--- src/rtl/mem_arb_pkg.sv ---
// Shared types and constants for the unified-memory arbiter.
// State codes are plain localparams so that older blocks comparing raw
// two-bit state values keep working unchanged.
package mem_arb_pkg;

    typedef logic [1:0] arb_state_t;

    localparam arb_state_t IDLE  = 2'd0;
    localparam arb_state_t ISSUE = 2'd1;
    localparam arb_state_t WAIT  = 2'd2;
    localparam arb_state_t DONE  = 2'd3;

    typedef enum logic {
        OWN_I = 1'b0,
        OWN_D = 1'b1
    } arb_owner_t;

    localparam logic [1:0] SZ_B = 2'b00;
    localparam logic [1:0] SZ_H = 2'b01;
    localparam logic [1:0] SZ_W = 2'b10;

endpackage

--- src/rtl/mem_arb_pick.sv ---
// Owner selection for the memory arbiter.
// Data normally wins; once STARVE_MAX data grants have gone by while a
// fetch was waiting, the fetch is forced through. The streak counter only
// moves during arbitration cycles (arb_en high).
module mem_arb_pick
    import mem_arb_pkg::*;
#(
    parameter int STARVE_MAX = 4
) (
    input  logic       clk,
    input  logic       rst,
    input  logic       arb_en,
    input  logic       i_req,
    input  logic       i_block,
    input  logic       d_req,
    output logic       grant,
    output arb_owner_t owner
);

    localparam int SW = (STARVE_MAX < 1) ? 1 : $clog2(STARVE_MAX + 1);

    logic [SW-1:0] streak;
    logic          i_eligible;
    logic          starved;

    assign i_eligible = i_req & ~i_block;
    assign starved    = (streak == SW'(STARVE_MAX));

    // Grant whenever anything eligible is pending; pick data unless the fetch is starved
    always_comb begin
        grant = arb_en & (i_eligible | d_req);
        owner = OWN_I;
        if (d_req && !(i_eligible && starved)) begin
            owner = OWN_D;
        end
    end

    // Saturating count of data grants taken while a fetch was waiting
    always_ff @(posedge clk) begin
        if (!rst) begin
            streak <= '0;
        end else if (arb_en) begin
            if (grant && owner == OWN_I) begin
                streak <= '0;
            end else if (!i_req) begin
                streak <= '0;
            end else if (grant && owner == OWN_D && !starved) begin
                streak <= streak + 1'b1;
            end
        end
    end

endmodule

--- src/rtl/mem_arbiter.sv ---
// Shares one single-port, variable-latency memory between instruction
// fetch and data load/store. One transaction in flight at a time:
// IDLE (arbitrate) -> ISSUE (mem_req until mem_ready) -> WAIT (until
// mem_rvalid) -> DONE (one-cycle done pulse to the owner).
// Optional feature: define MEM_ARB_FLUSH_EN to add the i_flush input,
// which cancels an in-flight fetch and blocks new fetch grants.
module mem_arbiter
    import mem_arb_pkg::*;
#(
    parameter int STARVE_MAX = 4
) (
    input  logic        clk,
    input  logic        rst,
    input  logic        i_req,
    input  logic [31:0] i_addr,
    output logic [31:0] i_rdata,
    output logic        i_done,
`ifdef MEM_ARB_FLUSH_EN
    input  logic        i_flush,
`endif
    input  logic        d_req,
    input  logic        d_we,
    input  logic [31:0] d_addr,
    input  logic [31:0] d_wdata,
    input  logic [1:0]  d_size,
    output logic [31:0] d_rdata,
    output logic        d_done,
    output logic        mem_req,
    output logic        mem_we,
    output logic [31:0] mem_addr,
    output logic [31:0] mem_wdata,
    output logic [1:0]  mem_size,
    input  logic        mem_ready,
    input  logic        mem_rvalid,
    input  logic [31:0] mem_rdata
);

    arb_state_t state;
    arb_owner_t owner_q;
    arb_owner_t pick_owner;
    logic       grant;
    logic       fetch_block;
    logic       cancel_now;

`ifdef MEM_ARB_FLUSH_EN
    logic cancel_q;
    logic flush_hit;

    assign flush_hit   = i_flush && (owner_q == OWN_I) &&
                         (state == ISSUE || state == WAIT);
    assign fetch_block = i_flush;
    assign cancel_now  = cancel_q | flush_hit;

    // Remember that the in-flight fetch was flushed so its result is dropped
    always_ff @(posedge clk) begin
        if (!rst) begin
            cancel_q <= 1'b0;
        end else if (state == IDLE) begin
            cancel_q <= 1'b0;
        end else if (flush_hit) begin
            cancel_q <= 1'b1;
        end
    end
`else
    assign fetch_block = 1'b0;
    assign cancel_now  = 1'b0;
`endif

    mem_arb_pick #(
        .STARVE_MAX (STARVE_MAX)
    ) u_pick (
        .clk     (clk),
        .rst     (rst),
        .arb_en  (state == IDLE),
        .i_req   (i_req),
        .i_block (fetch_block),
        .d_req   (d_req),
        .grant   (grant),
        .owner   (pick_owner)
    );

    // Transaction sequencer: latch the winner, hand-shake with memory, return data
    always_ff @(posedge clk) begin
        if (!rst) begin
            state     <= IDLE;
            owner_q   <= OWN_I;
            mem_req   <= 1'b0;
            mem_we    <= 1'b0;
            mem_addr  <= '0;
            mem_wdata <= '0;
            mem_size  <= '0;
            i_done    <= 1'b0;
            d_done    <= 1'b0;
            i_rdata   <= '0;
            d_rdata   <= '0;
        end else begin
            i_done <= 1'b0;
            d_done <= 1'b0;
            case (state)
                IDLE: begin
                    if (grant) begin
                        owner_q <= pick_owner;
                        mem_req <= 1'b1;
                        state   <= ISSUE;
                        if (pick_owner == OWN_D) begin
                            mem_we    <= d_we;
                            mem_addr  <= d_addr;
                            mem_wdata <= d_wdata;
                            mem_size  <= d_size;
                        end else begin
                            mem_we    <= 1'b0;
                            mem_addr  <= i_addr;
                            mem_wdata <= '0;
                            mem_size  <= SZ_W;
                        end
                    end
                end
                ISSUE: begin
                    if (mem_ready) begin
                        mem_req <= 1'b0;
                        state   <= WAIT;
                    end
                end
                WAIT: begin
                    if (mem_rvalid) begin
                        state <= DONE;
                        if (owner_q == OWN_D) begin
                            d_done <= 1'b1;
                            if (!mem_we) begin
                                d_rdata <= mem_rdata;
                            end
                        end else if (!cancel_now) begin
                            i_done  <= 1'b1;
                            i_rdata <= mem_rdata;
                        end
                    end
                end
                DONE: begin
                    state <= IDLE;
                end
                default: begin
                    state <= IDLE;
                end
            endcase
        end
    end

endmodule

--- config.mk ---
export PLATFORM = asap7
export DESIGN_NAME = mem_arbiter
export DESIGN_NICKNAME = d
export VERILOG_FILES = /design/src/rtl/mem_arb_pkg.sv /design/src/rtl/mem_arb_pick.sv /design/src/rtl/mem_arbiter.sv
export SDC_FILE = /design/constraint.sdc
export NUM_CORES = 1
export LEC_CHECK = 0
export BUFFER_PORTS_ARGS = -buffer_cell BUFx2_ASAP7_75t_R
export CAP_MARGIN = 15
export CORE_AREA = 1 1 12.9 17.9
export CORNER = BC
export DETAILED_ROUTE_END_ITERATION = 6
export DIE_AREA = 0 0 13.9 18.9
export PLACE_DENSITY = 0.77
export SLEW_MARGIN = 30
export SYNTH_ARGS = -nofsm -noshare
export SYNTH_HDL_FRONTEND = slang
export SYNTH_HIERARCHICAL = 1
export SYNTH_MINIMUM_KEEP_SIZE = 0
export SYNTH_SLANG_ARGS = --single-unit
--- constraint.sdc ---
# times in ps, capacitances in fF
create_clock -name clk -period 270 [get_ports clk]
set_input_delay 27 -clock clk [delete_from_list [all_inputs] [get_ports clk]]
set_output_delay 27 -clock clk [all_outputs]
set_load 2 [all_outputs]
--- asap7_excerpts/config.mk ---
# From asap7/config.mk (excerpt)
# A value set with ?= is a default, which the design's own settings replace.
export DONT_USE_CELLS          = *x1p*_ASAP7* *xp*_ASAP7*
export DONT_USE_CELLS          += SDF* ICG*
export PLACE_DENSITY ?= 0.60
export MIN_ROUTING_LAYER       ?= M2
export MIN_CLK_ROUTING_LAYER   ?= M4
export MAX_ROUTING_LAYER       ?= M7
--- asap7_excerpts/tech.lef ---
# From asap7/lef/asap7_tech_1x_201209.lef (excerpt)
LAYER M2
  TYPE ROUTING ;
  DIRECTION HORIZONTAL ;
  WIDTH 0.018 ;
  PITCH 0.045 0.036 ;
END M2
LAYER M3
  TYPE ROUTING ;
  DIRECTION VERTICAL ;
  PITCH 0.036 ;
  WIDTH 0.018 ;
END M3
LAYER M4
  TYPE ROUTING ;
  DIRECTION HORIZONTAL ;
  PITCH 0.048 ;
  WIDTH 0.024 ;
END M4
LAYER M5
  TYPE ROUTING ;
  DIRECTION VERTICAL ;
  PITCH 0.048 ;
  WIDTH 0.024 ;
END M5
LAYER M6
  TYPE ROUTING ;
  DIRECTION HORIZONTAL ;
  PITCH 0.064 ;
  WIDTH 0.032 ;
END M6
LAYER M7
  TYPE ROUTING ;
  DIRECTION VERTICAL ;
  PITCH 0.064 ;
  WIDTH 0.032 ;
  TYPE ROUTING ;
  DIRECTION VERTICAL ;
END M7
# From asap7/lef/asap7sc7p5t_28_R_1x_220121a.lef (excerpt)
SITE asap7sc7p5t
  CLASS CORE ;
  SIZE 0.054 BY 0.270 ;
END asap7sc7p5t
--- asap7_excerpts/setRC.tcl ---
# From asap7/setRC.tcl (excerpt)
# Resistance in kohm and capacitance in fF, per um of wire. Final timing uses extracted values instead.
set_layer_rc -layer M2 -resistance 4.62311E-02 -capacitance 1.84542E-01
set_layer_rc -layer M3 -resistance 3.63251E-02 -capacitance 1.53955E-01
set_layer_rc -layer M4 -resistance 2.03083E-02 -capacitance 1.89434E-01
set_layer_rc -layer M5 -resistance 1.93005E-02 -capacitance 1.71593E-01
set_layer_rc -layer M6 -resistance 1.18619E-02 -capacitance 1.76146E-01
set_layer_rc -layer M7 -resistance 1.25311E-02 -capacitance 1.47030E-01
set_wire_rc -signal -resistance 3.23151E-02 -capacitance 1.73323E-01
set_wire_rc -clock -resistance 5.13971E-02 -capacitance 1.44549E-01
--- asap7_excerpts/cells.lib ---
/* An excerpt, not the whole library; the values are those that the flow read. Cells: for some kinds
   of gate, the type with the most total area after synthesis of the first run. It also covers part
   of the worst setup path after layout of the first run. Some of that path's arcs have their delay
   table, with only the index points near the path's slews and loads. Units and nominal conditions,
   the same in each file, are given once. Everything else is left out. */
/* asap7/lib/NLDM/asap7sc7p5t_INVBUF_RVT_FF_nldm_220122.lib.gz */
library (asap7sc7p5t_INVBUF_RVT_FF_nldm_211120) {
  delay_model : table_lookup;
  capacitive_load_unit (1,ff);
  leakage_power_unit : "1pW";
  time_unit : "1ps";
  voltage_unit : "1V";
  nom_temperature : 0;
  nom_voltage : 0.77;
  operating_conditions (PVT_0P77V_0C) {
    process : 1;
    temperature : 0;
    voltage : 0.77;
  }
  lu_table_template (delay_template_7x7_x1) {
    variable_1 : input_net_transition;
    variable_2 : total_output_net_capacitance;
  }
  cell (BUFx3_ASAP7_75t_R) {
    area : 0.08748;
    pin (Y) {
      direction : output;
      function : "A";
      timing () {
        related_pin : "A";
        timing_sense : positive_unate;
        timing_type : combinational;
        cell_rise (delay_template_7x7_x1) {
          index_1 ("10, 20, 40, 80");
          index_2 ("23.04, 46.08");
          values ( \
            "33.2555, 53.6453", \
            "35.9459, 56.3511", \
            "39.6587, 60.0748", \
            "44.549, 64.9698" \
          );
        }
      }
    }
    pin (A) {
      direction : input;
      capacitance : 0.693513;
      rise_capacitance : 0.693366;
      fall_capacitance : 0.693513;
    }
  }
  cell (INVx1_ASAP7_75t_R) {
    area : 0.04374;
    leakage_power () {
      value : 32.6162;
    }
    pin (Y) {
      direction : output;
      function : "!A";
    }
    pin (A) {
      direction : input;
      capacitance : 0.683716;
      rise_capacitance : 0.683678;
      fall_capacitance : 0.683716;
    }
  }
}
/* asap7/lib/NLDM/asap7sc7p5t_OA_RVT_FF_nldm_211120.lib.gz */
library (asap7sc7p5t_OA_RVT_FF_nldm_211120) {
  lu_table_template (delay_template_7x7_x1) {
    variable_1 : input_net_transition;
    variable_2 : total_output_net_capacitance;
  }
  cell (OA211x2_ASAP7_75t_R) {
    area : 0.11664;
    leakage_power () {
      value : 109.87;
    }
    pin (Y) {
      direction : output;
      function : "(A1 * B * C) + (A2 * B * C)";
      timing () {
        related_pin : "A2";
        timing_sense : positive_unate;
        timing_type : combinational;
        cell_rise (delay_template_7x7_x1) {
          index_1 ("20, 40, 80");
          index_2 ("1.44, 2.88");
          values ( \
            "22.9453, 25.7867", \
            "27.1119, 30.025", \
            "32.6219, 35.5712" \
          );
        }
      }
    }
    pin (A1) {
      direction : input;
      capacitance : 0.541166;
      rise_capacitance : 0.536639;
      fall_capacitance : 0.541166;
    }
    pin (A2) {
      direction : input;
      capacitance : 0.570419;
      rise_capacitance : 0.570067;
      fall_capacitance : 0.570419;
    }
    pin (B) {
      direction : input;
      capacitance : 0.437017;
      rise_capacitance : 0.437017;
      fall_capacitance : 0.430291;
    }
    pin (C) {
      direction : input;
      capacitance : 0.447261;
      rise_capacitance : 0.447261;
      fall_capacitance : 0.439142;
    }
  }
}
/* asap7/lib/NLDM/asap7sc7p5t_SIMPLE_RVT_FF_nldm_211120.lib.gz */
library (asap7sc7p5t_SIMPLE_RVT_FF_nldm_250407) {
  lu_table_template (delay_template_7x7) {
    variable_1 : input_net_transition;
    variable_2 : total_output_net_capacitance;
  }
  cell (NAND2x1_ASAP7_75t_R) {
    area : 0.08748;
    pin (Y) {
      direction : output;
      function : "(!A) + (!B)";
      timing () {
        related_pin : "A";
        timing_sense : negative_unate;
        timing_type : combinational;
        cell_rise (delay_template_7x7) {
          index_1 ("20, 40, 80");
          index_2 ("0.72, 1.44");
          values ( \
            "12.2943, 14.6909", \
            "16.4925, 19.5726", \
            "22.6271, 26.6672" \
          );
        }
      }
    }
    pin (A) {
      direction : input;
      capacitance : 1.07898;
      rise_capacitance : 1.07898;
      fall_capacitance : 1.04531;
    }
    pin (B) {
      direction : input;
      capacitance : 1.08055;
      rise_capacitance : 1.07894;
      fall_capacitance : 1.08055;
    }
  }
  cell (NOR2x1_ASAP7_75t_R) {
    area : 0.08748;
    pin (Y) {
      direction : output;
      function : "(!A * !B)";
      timing () {
        related_pin : "B";
        timing_sense : negative_unate;
        timing_type : combinational;
        cell_fall (delay_template_7x7) {
          index_1 ("40, 80, 160");
          index_2 ("2.88, 5.76, 11.52, 23.04");
          values ( \
            "20.0074, 28.5541, 42.3803, 69.1332", \
            "25.8586, 37.1815, 54.4579, 82.1005", \
            "33.5791, 48.4299, 71.3225, 106.142" \
          );
        }
      }
    }
    pin (A) {
      direction : input;
      capacitance : 1.08944;
      rise_capacitance : 1.05275;
      fall_capacitance : 1.08944;
    }
    pin (B) {
      direction : input;
      capacitance : 1.10419;
      rise_capacitance : 1.10419;
      fall_capacitance : 1.10223;
    }
  }
}
/* asap7/lib/NLDM/asap7sc7p5t_SEQ_RVT_FF_nldm_220123.lib */
library (asap7sc7p5t_SEQ_RVT_FF_nldm_220123) {
  lu_table_template (delay_template_7x7) {
    variable_1 : input_net_transition;
    variable_2 : total_output_net_capacitance;
  }
  cell (DFFHQNx1_ASAP7_75t_R) {
    area : 0.2916;
    leakage_power () {
      value : 150.698;
    }
    pin (QN) {
      direction : output;
      function : "IQN";
      timing () {
        related_pin : "CLK";
        timing_sense : non_unate;
        timing_type : rising_edge;
        cell_rise (delay_template_7x7) {
          index_1 ("5, 10, 20");
          index_2 ("0.72, 1.44");
          values ( \
            "33.7549, 37.0862", \
            "35.3278, 38.6193", \
            "37.8917, 41.225" \
          );
        }
      }
    }
    pin (CLK) {
      direction : input;
      capacitance : 0.52201;
      rise_capacitance : 0.517449;
      fall_capacitance : 0.52201;
    }
    pin (D) {
      direction : input;
      capacitance : 0.62135;
      rise_capacitance : 0.62135;
      fall_capacitance : 0.619256;
    }
    ff (IQN,IQNN) {
      clocked_on : "CLK";
      next_state : "!D";
    }
  }
}
---- After elaboration in Yosys (flattened, before gate mapping) ----
Index checks and enable logic that the tools add are counted.
storage, ports and cells
  register bits ........................... 140
  input port bits ......................... 137
  output and inout bits ................... 134
  word-level logic and storage cells ...... 59
operators by class
  add/subtract/negate cells ............... 1
  equality and inequality tests ........... 8
  mux-type cells .......................... 17
  bitwise gates (word level) .............. 5
  reduce and logical (&&, ||, !) cells .... 16
operators by type and width
  operator                                              count
  2-to-1 mux 32 bit                                     2
  AND reduction 3 bit                                   4
  2-to-1 mux 3 bit                                      3
  2-to-1 mux 2 bit                                      4
  case mux 2 bit (4 select lines)                       1
  2-to-1 mux 1 bit                                      6
  != test 2 bit (second input constant)                 3
  logical AND 1 bit                                     5
  equality test 2 bit (second input constant)           2
  AND reduction 2 bit                                   2
  AND reduction 4 bit                                   1
  adder 3 x 1 -> 3 bit (second input constant)          1
  equality test 3 bit (second input constant)           1
  != test 3 x 1 -> 1 bit (second input constant)        1
  NOT 1 bit                                             3
  equality test 2 x 1 -> 1 bit (second input constant)  1
  zero test 1 bit                                       2
  zero test 2 bit                                       1
  case mux 1 bit (2 select lines)                       1
  nonzero test 2 bit                                    1
  AND 1 bit                                             1
  OR 1 bit                                              1

---- Logic depth before layout (Yosys ltp) ----
Gate-level depths: netlist of the first run.
  word-level depth ........................ 10
  depth in mapped cells ................... 10

---- Modules after synthesis ----
The synthesis of the first run kept the hierarchy.
by module, submodules not included
  module        times used  cells each  area each (um^2)  seq. area each (um^2)
  mem_arbiter   1           662         84.404            39.949
  mem_arb_pick  1           27          3.178             0.875

---- Least setup slack after synthesis of the first run ----
OpenSTA, ideal clock, no wires.
  path kind ............................... register to register
  start ................................... register state[1]
  end ..................................... register mem_wdata[12]
  library setup time ...................... 15.3 ps
  arrival time ............................ 253.1 ps
  path slack .............................. 1.6 ps
  stages on the path, launching flop included .. 11
  path buffers ............................ 4
  clock period less this slack ............ 268.4 ps
  cells stage by stage .................... DFFHQNx1 > BUFx3 > BUFx2 > AND2x2 > INVx1 > AOI21x1 > AND3x4 > AND3x2 > BUFx6f > BUFx12f > AO32x2
between the ends
  word-level cells in the longest chain between the ends .. 3
RTL lines
  item                                  line                source
  start, declared                       mem_arbiter.sv:38   arb_state_t state;
  start signal, assigned                mem_arbiter.sv:85   state <= IDLE;
  start signal, assigned                mem_arbiter.sv:104  state <= ISSUE;
  start signal, assigned                mem_arbiter.sv:121  state <= WAIT;
  zero test 2 bit                       mem_arbiter.sv:74   .arb_en (state == IDLE),
  AND 1 bit                             mem_arb_pick.sv:31  grant = arb_en & (i_eligible | d_req);
  named net grant                       mem_arbiter.sv:41   logic grant;
  AND reduction 2 bit (no source line)  --
  end signal, assigned                  mem_arbiter.sv:108  mem_wdata <= d_wdata;
  end, declared                         mem_arbiter.sv:31   output logic [31:0] mem_wdata,
The timed path passes the listed nets, and every way through them passes these cells.
A chain may end at the register's enable or synchronous reset.

---- Final worst setup path of the first run ----
  start ................................... register state[1]
  end ..................................... register d_rdata[20]
between the ends
  word-level cells in the longest chain between the ends .. 2
RTL lines
  item                                  line                source
  equality test 2 bit                   mem_arbiter.sv:99   case (state)
  AND reduction 4 bit (no source line)  --
  end signal, assigned                  mem_arbiter.sv:130  d_rdata <= mem_rdata;
  end, declared                         mem_arbiter.sv:26   output logic [31:0] d_rdata,
No other way between the ends.

---- Use of the excerpt's cells after synthesis of the first run ----
cells by type
  cell type                      count  total area (um^2)
  DFFHQNx1                       140    40.824
  OA211x2                        103    12.014
  INVx1                          142    6.211
  NAND2x1                        36     3.149
  BUFx3                          2      0.175
  NOR2x1                         2      0.175
  types not in the excerpt (22)  264    25.034
  total                          689    87.582

---- Slew, load and delay along the final worst setup path of the first run ----
Loads are pin plus wire capacitance. Wire resistance can move a delay away from a plain table lookup.
start of the path
  path kind ............................... register to register
  launch clock arrival .................... 59.8 ps
arc by arc
  cell type  timing arc  transitions   input wire delay (ps)  input transition (ps)  fanout  load capacitance (fF)  arc delay (ps)  output arrival (ps)
  DFFHQNx1   CLK to QN   rise to rise  0.0                    10.8                   2       1.33                   38.3            98.1
  BUFx3      A to Y      rise to rise  0.1                    16.4                   40      35.09                  39.4            137.6
  NOR2x1     B to Y      rise to fall  7.1                    83.0                   12      9.50                   48.5            193.2
  NAND2x1    A to Y      fall to rise  0.2                    67.0                   1       0.73                   20.7            214.2
  BUFx3      A to Y      rise to rise  0.1                    21.0                   32      23.71                  34.7            248.9
  OA211x2    A2 to Y     rise to rise  5.0                    55.9                   1       0.73                   27.9            281.8
end of the path
  arrival time ............................ 281.8 ps
  data required time ...................... 320.9 ps
  path slack .............................. 39.1 ps

==> summary.md, run 1 <==
| Metric | Value |
|---|---|
| #FFs+latches synth | 140 |
| Skew-Pair Late Insertion Delay | 61 ps |
| Total die area | 263 sq um |
| Die width | 13.9 um |
| First-pass GRT wire length | 3620 um |
| Crit path time final | 231 ps |
| Type of the worst setup path | register to register |
| Final setup viols | 0 |
| Final net count | 1,255 |
| Largest area contributor in the netlist | DFFHQNx1 |
| Drt via density | 6.39 |
| R2R depth | 5 |
| Overall power | 0.00240 W |
| Power per Cell Area | 18,900 nW/um^2 |
| Initial Util | 0.442 |
| Vias after detailed routing | 8,006 |
| Share of layout cells above drive strength 1 | 0.591 |
| H-tree depth | 4 |
| Core area | 198 sq um |
| Worst EP arrival | 282 ps |
| Count leader, synth | INVx1 |
| DR pass1 iterations | 3 |
| Overall routing resource usage | 0.106 |
| Yosys warning count | 33 |
| TNS Setup | 0 ps |
| Total leakage power | 82.6 nW |
| Post-synthesis sequential area ratio | 0.466 |
| Worst setup EP type | register |
| Slew Viols, Final | 0 |
| IO Count | 271 |
| Min-Delay Path Depth | 4 |
| CTS tree | done |
| Initial DRC Count | 176 |
| Mapped Area | 87.6 sq um |
| Synth top area cells | DFFHQNx1, OA211x2, INVx1, AO21x1, AND2x2 |
| Largest net degree at the start of global routing | 52 |
| Sw Ratio | 0.271 |
| Gate count of the mapped netlist | 689 |
| Post-synth top area share | 0.466 |
| Mapped Avg Cell Area | 0.127 sq um |
| IR drop worst, VDD | 7.40 mV |
| Sequential Power Share | 0.394 |
| HPWL after DPL | 1550 um |
| Startpoint types | register |
| Grt total ovfl | 0 |
| RSZ-0062 raised after global routing | no |
| ANT nets after route | 0 |
| Maxcap violations | 0 |
| Status | finished, final reports clean |
| Final WL | 2350 um |
| Clock sinks | 140 |
| Port bufs | 270 |
| Comb pwr share | 0.240 |
| Wire length on M2 | 756 um |
| WL M3 | 1160 um |
| Synth top cells by count | INVx1, DFFHQNx1, OA211x2 |
| Sw Pwr | 0.000649 W |
| FP Rows | 62 |
| Worst Max-Slew Pin Slew | 96.1 ps |
| Vias in the first global route | 7,571 |
| HP Class | input pin to register |
| Max transition margin | 0.700 |
| Chip height | 18.9 um |
| Synth Flop Type | DFFHQNx1 |
| WP data required | 321 ps |
| Crit-path max FO | 40 |
| Remaining DRCs | 0 |
| Library cells used by synthesis | 28 |
| Synth async-reset ratio | 0 |
| Clock root buffer | BUFx4 |
| Clock power share | 0.366 |
| Diodes inserted | 0 |
| Routed wl M4 | 272 um |
| RePlAce Congestion | 0.555 |
| Internal | 0.00175 W |
| Final worst-path cycle share | 0.855 |
| CTS clk-pin slew, worst paths | 11 ps |
| Fmax | 4.33 GHz |
| CTS Buf Count | 17 |
| DR WL/cell | 1.87 um |
| Final hold viol count | 0 |
| Longest Clk Path Bufs | 2 |
| Resized Gates After CTS | 0 |
| Area Overhead vs Synth | 44.5% |
| Max Clock Skew | 3.96 ps |
[flip-flops by register name, summed over array words and instances (netlist names), 2 cells and up]
register and flops:
u_pick/streak 3, mem_wdata 32, mem_addr 32, state 2, mem_size 2, d_rdata 32
i_rdata 32
[cell type report]
class | count | area (sq um)
Clock inverter | 5 | 0.496
Tap cell | 124 | 3.62
Inverter | 143 | 6.28
Timing Repair Buffer | 465 | 34.3
Multi-Input combinational cell | 347 | 35.6
Tie cell | 4 | 0.175
Fill cell | 916 | 71.4
Clock buffer | 25 | 5.21
Sequential cell | 140 | 40.8
[per-stage QoR]
stage / setup WS (ps) / utilization / instances / hold slack (ps) / instance area, sq um
3_5_place_dp: 38.3 / 0.544 / 1044 / 41.5 / 108
6_report: 39.1 / 0.639 / 1253 / 3.43 / 127
4_1_cts: 42.3 / 0.638 / 1249 / 0.0539 / 126
3_3_place_gp: 38.8 / 0.544 / 1044 / 41.3 / 108
5_1_grt: 31.1 / 0.639 / 1253 / 0.223 / 127
2_1_floorplan: 1.61 / - / 692 / 27.1 / 87.7
[critical path, stage by stage, from the launching register on]
cell and delay [ps]:
DFFHQNx1 38, BUFx3 39, NOR2x1 49, NAND2x1 21
BUFx3 35, OA211x2 28
[what timing repair did]
item / in CTS / in global routing
hold buffers: 175 / 4
endpoints found under the hold margin: 110 / 4
setup buffers: 0 / 0
setup endpoints to repair: 0 / 0
[worst paths after layout]
kind                        startpoint                        end  slack (ps)
max              state[1]$_SDFFE_PN0P_   d_rdata[20]$_SDFFE_PN0P_          39
min reg2reg  mem_wdata[4]$_SDFFE_PN0P_  mem_wdata[4]$_SDFFE_PN0P_          47
min                         d_wdata[2]  mem_wdata[2]$_SDFFE_PN0P_           3
max reg2reg      state[1]$_SDFFE_PN0P_   d_rdata[20]$_SDFFE_PN0P_          39
[cell families (layout without fill, tap and decap cells)]
logic type	count (synthesis)	after routing	share of synthesized area
and+or+nand+nor	133	133	0.143
other	1	4	0.000499
buffers and inverters	201	638	0.127
DFF	140	140	0.466
AOI/OAI and AO/OA	214	214	0.264
[power groups by stage]
stage	clock network, W	registers (W)	logic (W)
5_1_grt	0.000906	0.000948	0.000599
3_5_place_dp	0	0.000968	0.000512
6_report	0.000877	0.000945	0.000574
2_1_floorplan	0	0.000968	0.000372
3_3_place_gp	0	0.000968	0.000509
4_1_cts	0.000885	0.000945	0.000571
[routing by layer]
metal,global-route usage,share of wire,up-vias
M7,0,0,-
M6,0,0,0
M3,0.220,0.49,612
M5,0.0525,0.067,0
M4,0.0435,0.12,173
M2,0.202,0.32,4034
M1,-,-,3187
[layout by cell type, fill, tap and decap left out, types with 13 or more instances in the layout]
cell      instances
INVx1           142
AO21x1           68
OA211x2         103
BUFx3            13
BUFx2           451
AO32x1           18
OR4x1            33
BUFx10           16
AND2x2           42
DFFHQNx1        140
NAND2x1          36
Power figures use the tool's default switching activity.
==> inputs of run 2 (changes only) <==
--- a/config.mk
+++ b/config.mk
@@ -7,14 +7,12 @@
 export LEC_CHECK = 0
 export BUFFER_PORTS_ARGS = -buffer_cell BUFx2_ASAP7_75t_R
 export CAP_MARGIN = 15
-export CORE_AREA = 1 1 12.9 17.9
+export CORE_AREA = 1 1 12.6 17.4
 export CORNER = BC
 export DETAILED_ROUTE_END_ITERATION = 6
-export DIE_AREA = 0 0 13.9 18.9
+export DIE_AREA = 0 0 13.6 18.4
 export PLACE_DENSITY = 0.77
-export SLEW_MARGIN = 30
+export SLEW_MARGIN = 20
 export SYNTH_ARGS = -nofsm -noshare
 export SYNTH_HDL_FRONTEND = slang
-export SYNTH_HIERARCHICAL = 1
-export SYNTH_MINIMUM_KEEP_SIZE = 0
 export SYNTH_SLANG_ARGS = --single-unit
==> summary.md, run 2 <==
| Metric | Value |
|---|---|
| Largest area contributor in the netlist | DFFHQNx1 |
| Fmax | 4.32 GHz (-0.19%) |
| Hold slack final | 2.62 ps (-0.810 ps) |
| Max incr delay on CP | 55 ps (+6 ps) |
| Post-Syn Nets | 762 |
| Synth Flop Type | DFFHQNx1 |
| Overall routing resource usage | 0.106 (+0.000528) |
| CP cell instances | AND2x4 > OA21x2 > AND3x4 > AO222x2 > BUFx2 |
| Total die area | 250 sq um (-4.7%) |
| Final setup viols | 0 (unchanged) |
| Worst Max-Slew Pin Slew | 121 ps (+24.6 ps) |
| Pre-CTS setup slack | 55.0 ps (+16.7 ps) |
| HPWL after DPL | 1400 um (-9.5%) |
| Post-CTS Setup Bufs | 0 (unchanged) |
| Most common cell after layout, fill and taps aside | BUFx2 |
| Slew Viols, Final | 0 (unchanged) |
| RSZ-0062 raised after global routing | no |
| #FFs+latches synth | 140 (unchanged) |
| CP bufs+invs | 1 (-1) |
| IO Count | 271 (unchanged) |
| Clock sinks | 140 (unchanged) |
| Area Overhead vs Synth | 50.8% |
| Die width | 13.6 um (-2.2%) |
| Post-synthesis compound-gate area fraction | 0.242 (-0.0219) |
| Library cells used by synthesis | 25 (-11%) |
| DR pass1 iterations | 4 (+1) |
| Sw Pwr | 0.000522 W (-20%) |
| CTS tree | done |
| FILL cells | 838 (-8.5%) |
| Synth top cells by count | INVx1, DFFHQNx1, NAND2x1 |
| Worst setup EP type | register |
| Final WL | 2310 um (-1.4%) |
| Final worst-path cycle share | 0.857 (+0.00163) |
| Grt total ovfl | 0 (unchanged) |
| Crit path time final | 231 ps (+0.440 ps) |
| CTS clk-pin slew, worst paths | 12 ps (about the same) |
| Max transition margin | 0.623 (-0.0770) |
| Power per Cell Area | 16,500 nW/um^2 (-13%) |
| WP data required | 325 ps (+4 ps) |
| Remaining DRCs | 0 (unchanged) |
| FP Rows | 60 (-3.2%) |
| Mapped Avg Cell Area | 0.132 sq um (+4.2%) |
| Synth top area cells | DFFHQNx1, OA211x2, AO32x1, INVx1, NAND2x1 |
| Area share of xor/xnor cells in the synthesized design | 0 (unchanged) |
| Total leakage power | 77.0 nW (-6.8%) |
| Max Clock Skew | 3.00 ps (-0.961 ps) |
| Crit-path max FO | 32 (-20%) |
| Sw Ratio | 0.254 (-0.0172) |
| ANT nets after route | 0 (unchanged) |
| Port bufs | 270 (unchanged) |
| Yosys warning count | 1 (-97%) |
| RePlAce Congestion | 0.567 (+2.1%) |
| Routed wl M4 | 316 um (+16%) |
| First-pass GRT wire length | 3450 um (-4.8%) |
| IR drop worst, VDD | 5.89 mV (-20%) |
| Mapped Area | 82.8 sq um (-5.5%) |
| Synth async-reset ratio | 0 (unchanged) |
| Chip height | 18.4 um (-2.6%) |
| Largest net degree at the start of global routing | 65 (+25%) |
| Initial Util | 0.442 (about the same) |
| HP Class | input pin to register |
| Longest Clk Path Bufs | 2 (unchanged) |
| Gate count of the mapped netlist | 625 (-9.3%) |
| Startpoint types | register |
| Initial DRC Count | 189 (+7.4%) |
| Drt via density | 6.26 (-2.1%) |
| Diodes inserted | 0 (unchanged) |
| Internal | 0.00153 W (-12%) |
| Final hold viol count | 0 (unchanged) |
| Sequential Power Share | 0.422 (+0.028) |
| CTS Buf Count | 17 (unchanged) |
| Delay-heaviest family, CP | compound AO/OA/AOI/OAI gates |
| Maxcap violations | 0 (unchanged) |
| Largest family of logic cells by synthesized area | compound AO/OA/AOI/OAI gates |
| Post-synth top area share | 0.493 (+0.0270) |
| Clock power share | 0.387 (+0.021) |
| Core Util, Final | 0.667 (+0.0275) |
| Commonest non-fill, non-tap cells in the layout | BUFx2, INVx1, DFFHQNx1 |
| Type of the worst setup path | register to register |
| Wire length on M2 | 728 um (-3.7%) |
| DR WL/cell | 1.86 um (-0.89%) |
| Share of layout cells above drive strength 1 | 0.595 (+0.00424) |
| Slowest cell on crit path | DFFHQNx1 |
| Post-synthesis sequential area ratio | 0.493 (+0.0270) |
| Final net count | 1,251 (-0.32%) |
| Worst EP arrival | 286 ps (+5 ps) |
| H-tree depth | 4 (unchanged) |
| Vias after detailed routing | 7,795 (-2.6%) |
| Count leader, synth | INVx1 |
| Status | finished, final reports clean |
| Core area | 187 sq um (-5.4%) |
| Skew-Pair Late Insertion Delay | 61 ps (about the same) |
| Post-route setup slack | 38.6 ps (-0.440 ps) |
| Simple-gate share of the synthesized area | 0.129 (-0.0141) |
| TNS Setup | 0 ps (unchanged) |
| Clock root buffer | BUFx4 |
| Post-synthesis adder-cell area fraction | 0 (unchanged) |
| Comb pwr share | 0.190 (-0.050) |
| Vias in the first global route | 7,311 (-3.4%) |
| Overall power | 0.00206 W (-14%) |
| WL M3 | 1120 um (-3.4%) |
run 2: final timing paths:
path,startpoint,slack [ps],end,cells after the start
setup / recovery,state[1]$_SDFFE_PN0P_,39,mem_addr[27]$_SDFFE_PN0P_,5
hold / removal,d_wdata[20],3,mem_wdata[20]$_SDFFE_PN0P_,4
setup reg to reg,state[1]$_SDFFE_PN0P_,39,mem_addr[27]$_SDFFE_PN0P_,5
hold reg to reg,owner_q$_SDFFE_PN0P_,37,i_done$_SDFF_PN0_,1
run 2: routing by layer:
metal  share of wire  GRT usage
M4              0.14     0.0615
M2              0.31      0.208
M6                 0          0
M7                 0          0
M5             0.064     0.0519
M3              0.48      0.205
run 2: cell type report:
type | count | area [sq um] | share of cell area
Clock buffer | 24 | 4.49 | 0.0360
Multi-Input combinational cell | 289 | 30.7 | 0.246
Sequential cell | 140 | 40.8 | 0.327
Tap cell | 120 | 3.50 | 0.0280
Timing Repair Buffer | 524 | 38.4 | 0.308
Clock inverter | 7 | 0.627 | 0.00502
Inverter | 142 | 6.21 | 0.0498
run 2: cell families (layout without fill, tap and decap cells):
kind of cell	count (synthesis)	after routing
compound gates	172	172
simple gates	117	117
buf+inv	196	697
flops	140	140
run 2: through the flow:
| stage | std cells | cell area (sq um) |
|---|---|---|
| 3_3_place_gp | 969 | 102 |
| 5_1_grt | 1246 | 125 |
| 6_report | 1246 | 125 |
| 3_5_place_dp | 969 | 102 |
| 4_1_cts | 1201 | 122 |
| 2_1_floorplan | 625 | 82.8 |
run 2: timing repair:
| item | in CTS | in global routing |
|---|---|---|
| hold buffers | 201 | 45 |
| endpoints found under the hold margin | 133 | 31 |
| gates resized for setup | 0 | 0 |
run 2: worst register-to-register path, stage delays in order, from the launching register on:
cell and delay, ps:
DFFHQNx1 55, AND2x4 34, OA21x2 52, AND3x4 40, AO222x2 31, BUFx2 14
run 2: power groups by stage:
stage / registers [W] / clock network (W) / logic [W]
floorplan: 0.000889 / 0 / 0.000205
global placement: 0.000891 / 0 / 0.000294
detailed placement: 0.000891 / 0 / 0.000295
CTS: 0.000868 / 0.000804 / 0.000366
global route: 0.000869 / 0.000827 / 0.000406
finish: 0.000868 / 0.000796 / 0.000391
==> inputs of run 3 (changes only) <==
--- a/config.mk
+++ b/config.mk
@@ -11,6 +11,7 @@
 export CORNER = BC
 export DETAILED_ROUTE_END_ITERATION = 6
 export DIE_AREA = 0 0 13.6 18.4
+export GPL_TIMING_DRIVEN = 0
 export PLACE_DENSITY = 0.77
 export SLEW_MARGIN = 20
 export SYNTH_ARGS = -nofsm -noshare
==> summary.md, run 3 (same netlist as run 2, synthesis figures left out) <==
| Metric | Value |
|---|---|
| Status | finished, final reports clean |
| WP data required | 326 ps (about the same) |
| DR WL/cell | 1.93 um (+3.9%) |
| Routed wl M4 | 314 um (-0.63%) |
| Die width | 13.6 um (unchanged) |
| Area Overhead vs Synth | 55.6% |
| CTS Buf Count | 17 (unchanged) |
| DR pass1 iterations | 3 (-1) |
| CP dominant cell by count | BUFx2 |
| Vias after detailed routing | 8,006 (+2.7%) |
| Drt via density | 6.26 (+0.14%) |
| Clock root buffer | BUFx4 |
| Commonest non-fill, non-tap cells in the layout | BUFx2, INVx1, DFFHQNx1 |
| Slowest cell on crit path | DFFHQNx1 |
| Most common cell after layout, fill and taps aside | BUFx2 |
| Worst setup EP type | register |
| Final setup viols | 0 (unchanged) |
| Share of layout cells above drive strength 1 | 0.604 (+0.00946) |
| Worst EP arrival | 246 ps (-40 ps) |
| HPWL after DPL | 1630 um (+17%) |
| Final net count | 1,282 (+2.5%) |
| Skew-Pair Late Insertion Delay | 61 ps (about the same) |
| Hold buffer count at CTS | 210 (+4.5%) |
| CTS clk-pin slew, worst paths | 12 ps (about the same) |
| Overall routing resource usage | 0.114 (+0.00814) |
| Final WL | 2470 um (+6.5%) |
| Diodes inserted | 0 (unchanged) |
| H-tree depth | 4 (unchanged) |
| Min-Delay Path Depth | 4 (unchanged) |
| Max transition margin | 0.853 (+0.230) |
| Total leakage power | 81.8 nW (+6.2%) |
| Initial Util | 0.442 (unchanged) |
| Vias in the first global route | 7,755 (+6.1%) |
| Max incr delay on CP | 53 ps (-2 ps) |
| Initial DRC Count | 140 (-26%) |
| Slew Viols, Final | 0 (unchanged) |
| Maxcap violations | 0 (unchanged) |
| Longest Clk Path Bufs | 2 (unchanged) |
| Power per Cell Area | 17,100 nW/um^2 (+3.6%) |
| First-pass GRT wire length | 3660 um (+6.3%) |
| Worst Max-Slew Pin Slew | 47.0 ps (-73.8 ps) |
| Hold slack final | 0.699 ps (-1.92 ps) |
| Max Clock Skew | 3.03 ps (+0.0334 ps) |
| RSZ-0062 raised after global routing | no |
| Remaining DRCs | 0 (unchanged) |
| Wire length on M2 | 771 um (+5.9%) |
| WL M3 | 1230 um (+9.5%) |
| CTS tree | done |
| Core area | 187 sq um (unchanged) |
| IR drop worst, VDD | 6.62 mV (+12%) |
| ANT nets after route | 0 (unchanged) |
| Post-CTS Setup Bufs | 0 (unchanged) |
| Startpoint types | register |
| TNS Setup | 0 ps (unchanged) |
| FP Rows | 60 (unchanged) |
| Type of the worst setup path | register to register |
| Total die area | 250 sq um (unchanged) |
| Grt total ovfl | 0 (unchanged) |
| Fmax | 5.25 GHz (+21%) |
| Final hold viol count | 0 (unchanged) |
| Crit path time final | 191 ps (-40.8 ps) |
| Largest net degree at the start of global routing | 17 (-74%) |
| Resized Gates After CTS | 0 (unchanged) |
| Clock sinks | 140 (unchanged) |
| HP Class | input pin to register |
| IO Count | 271 (unchanged) |
| Crit-path max FO | 10 (-69%) |
| CP cell instances | AND2x4 > OAI21x1 > BUFx2 > AO32x1 > OA21x2 > BUFx2 |
| R2R depth | 6 (+1) |
| Final worst-path cycle share | 0.706 (-0.151) |
| Port bufs | 268 (-0.74%) |
| RePlAce Congestion | 0.570 (+0.46%) |
| Chip height | 18.4 um (unchanged) |
==> run 3: cell count changes in the layout (fill, tap and decap cells not counted) <==
cell / delta
BUFx4f: +3
OR3x1: +1
BUFx3: +4
BUFx12: -1
OR4x1: +1
OR4x2: -1
INVx5: -2
BUFx24: +3
BUFx6f: +9
BUFx2: +16
OR3x2: -1
==> run 3: final timing paths <==
path                            slack (ps)                  start                         to
worst max-delay path                    79  state[0]$_SDFFE_PN0P_  mem_addr[29]$_SDFFE_PN0P_
worst min register to register          38   owner_q$_SDFFE_PN0P_          i_done$_SDFF_PN0_
worst max register to register          79  state[0]$_SDFFE_PN0P_  mem_addr[29]$_SDFFE_PN0P_
worst min-delay path                   0.7             mem_rvalid          i_done$_SDFF_PN0_
==> run 3: layout make-up <==
class | instances | area (sq um)
Clock buffer | 27 | 5.60
Clock inverter | 5 | 0.423
Multi-Input combinational cell | 289 | 30.7
Fill cell | 874 | 58.4
Tap cell | 120 | 3.50
Sequential cell | 140 | 40.8
Buffer | 54 | 5.06
Timing Repair Buffer | 501 | 36.5
Inverter | 142 | 6.21
==> run 3: power by group <==
| part | internal [W] | switching [W] |
|---|---|---|
| clock | 0.000589 | 0.000330 |
| combinational | 0.000227 | 0.000185 |
| sequential | 0.000848 | 0.0000188 |
==> run 3: layer usage <==
| metal | share of wire | vias to the layer above | global-route usage |
|---|---|---|---|
| M2 | 0.31 | 4087 | 0.209 |
| M4 | 0.13 | 157 | 0.0659 |
| M7 | 0 | - | 0 |
| M6 | 0 | 0 | 0 |
| M5 | 0.060 | 2 | 0.0491 |
| M3 | 0.50 | 607 | 0.238 |
| M1 | - | 3153 | - |
==> run 3: worst max-delay path, delay by kind of cell (launching register included) <==
family / cells / cell delay [ps]
buf+inv: 2 / 42
flops: 1 / 53
simple gates: 1 / 23
compound gates: 3 / 64
==> run 3: through the flow <==
stage / utilization / setup slack, ps / cell area [sq um] / std cells / total power (W)
floorplan: - / 99.7 / 82.8 / 625 / 0.00109
global placement: 0.565 / 88.9 / 106 / 1013 / 0.00121
detailed placement: 0.565 / 88.7 / 106 / 1013 / 0.00121
CTS: 0.679 / 79.8 / 127 / 1255 / 0.00218
global route: 0.688 / 75.1 / 129 / 1278 / 0.00224
finish: 0.688 / 79.4 / 129 / 1278 / 0.00220
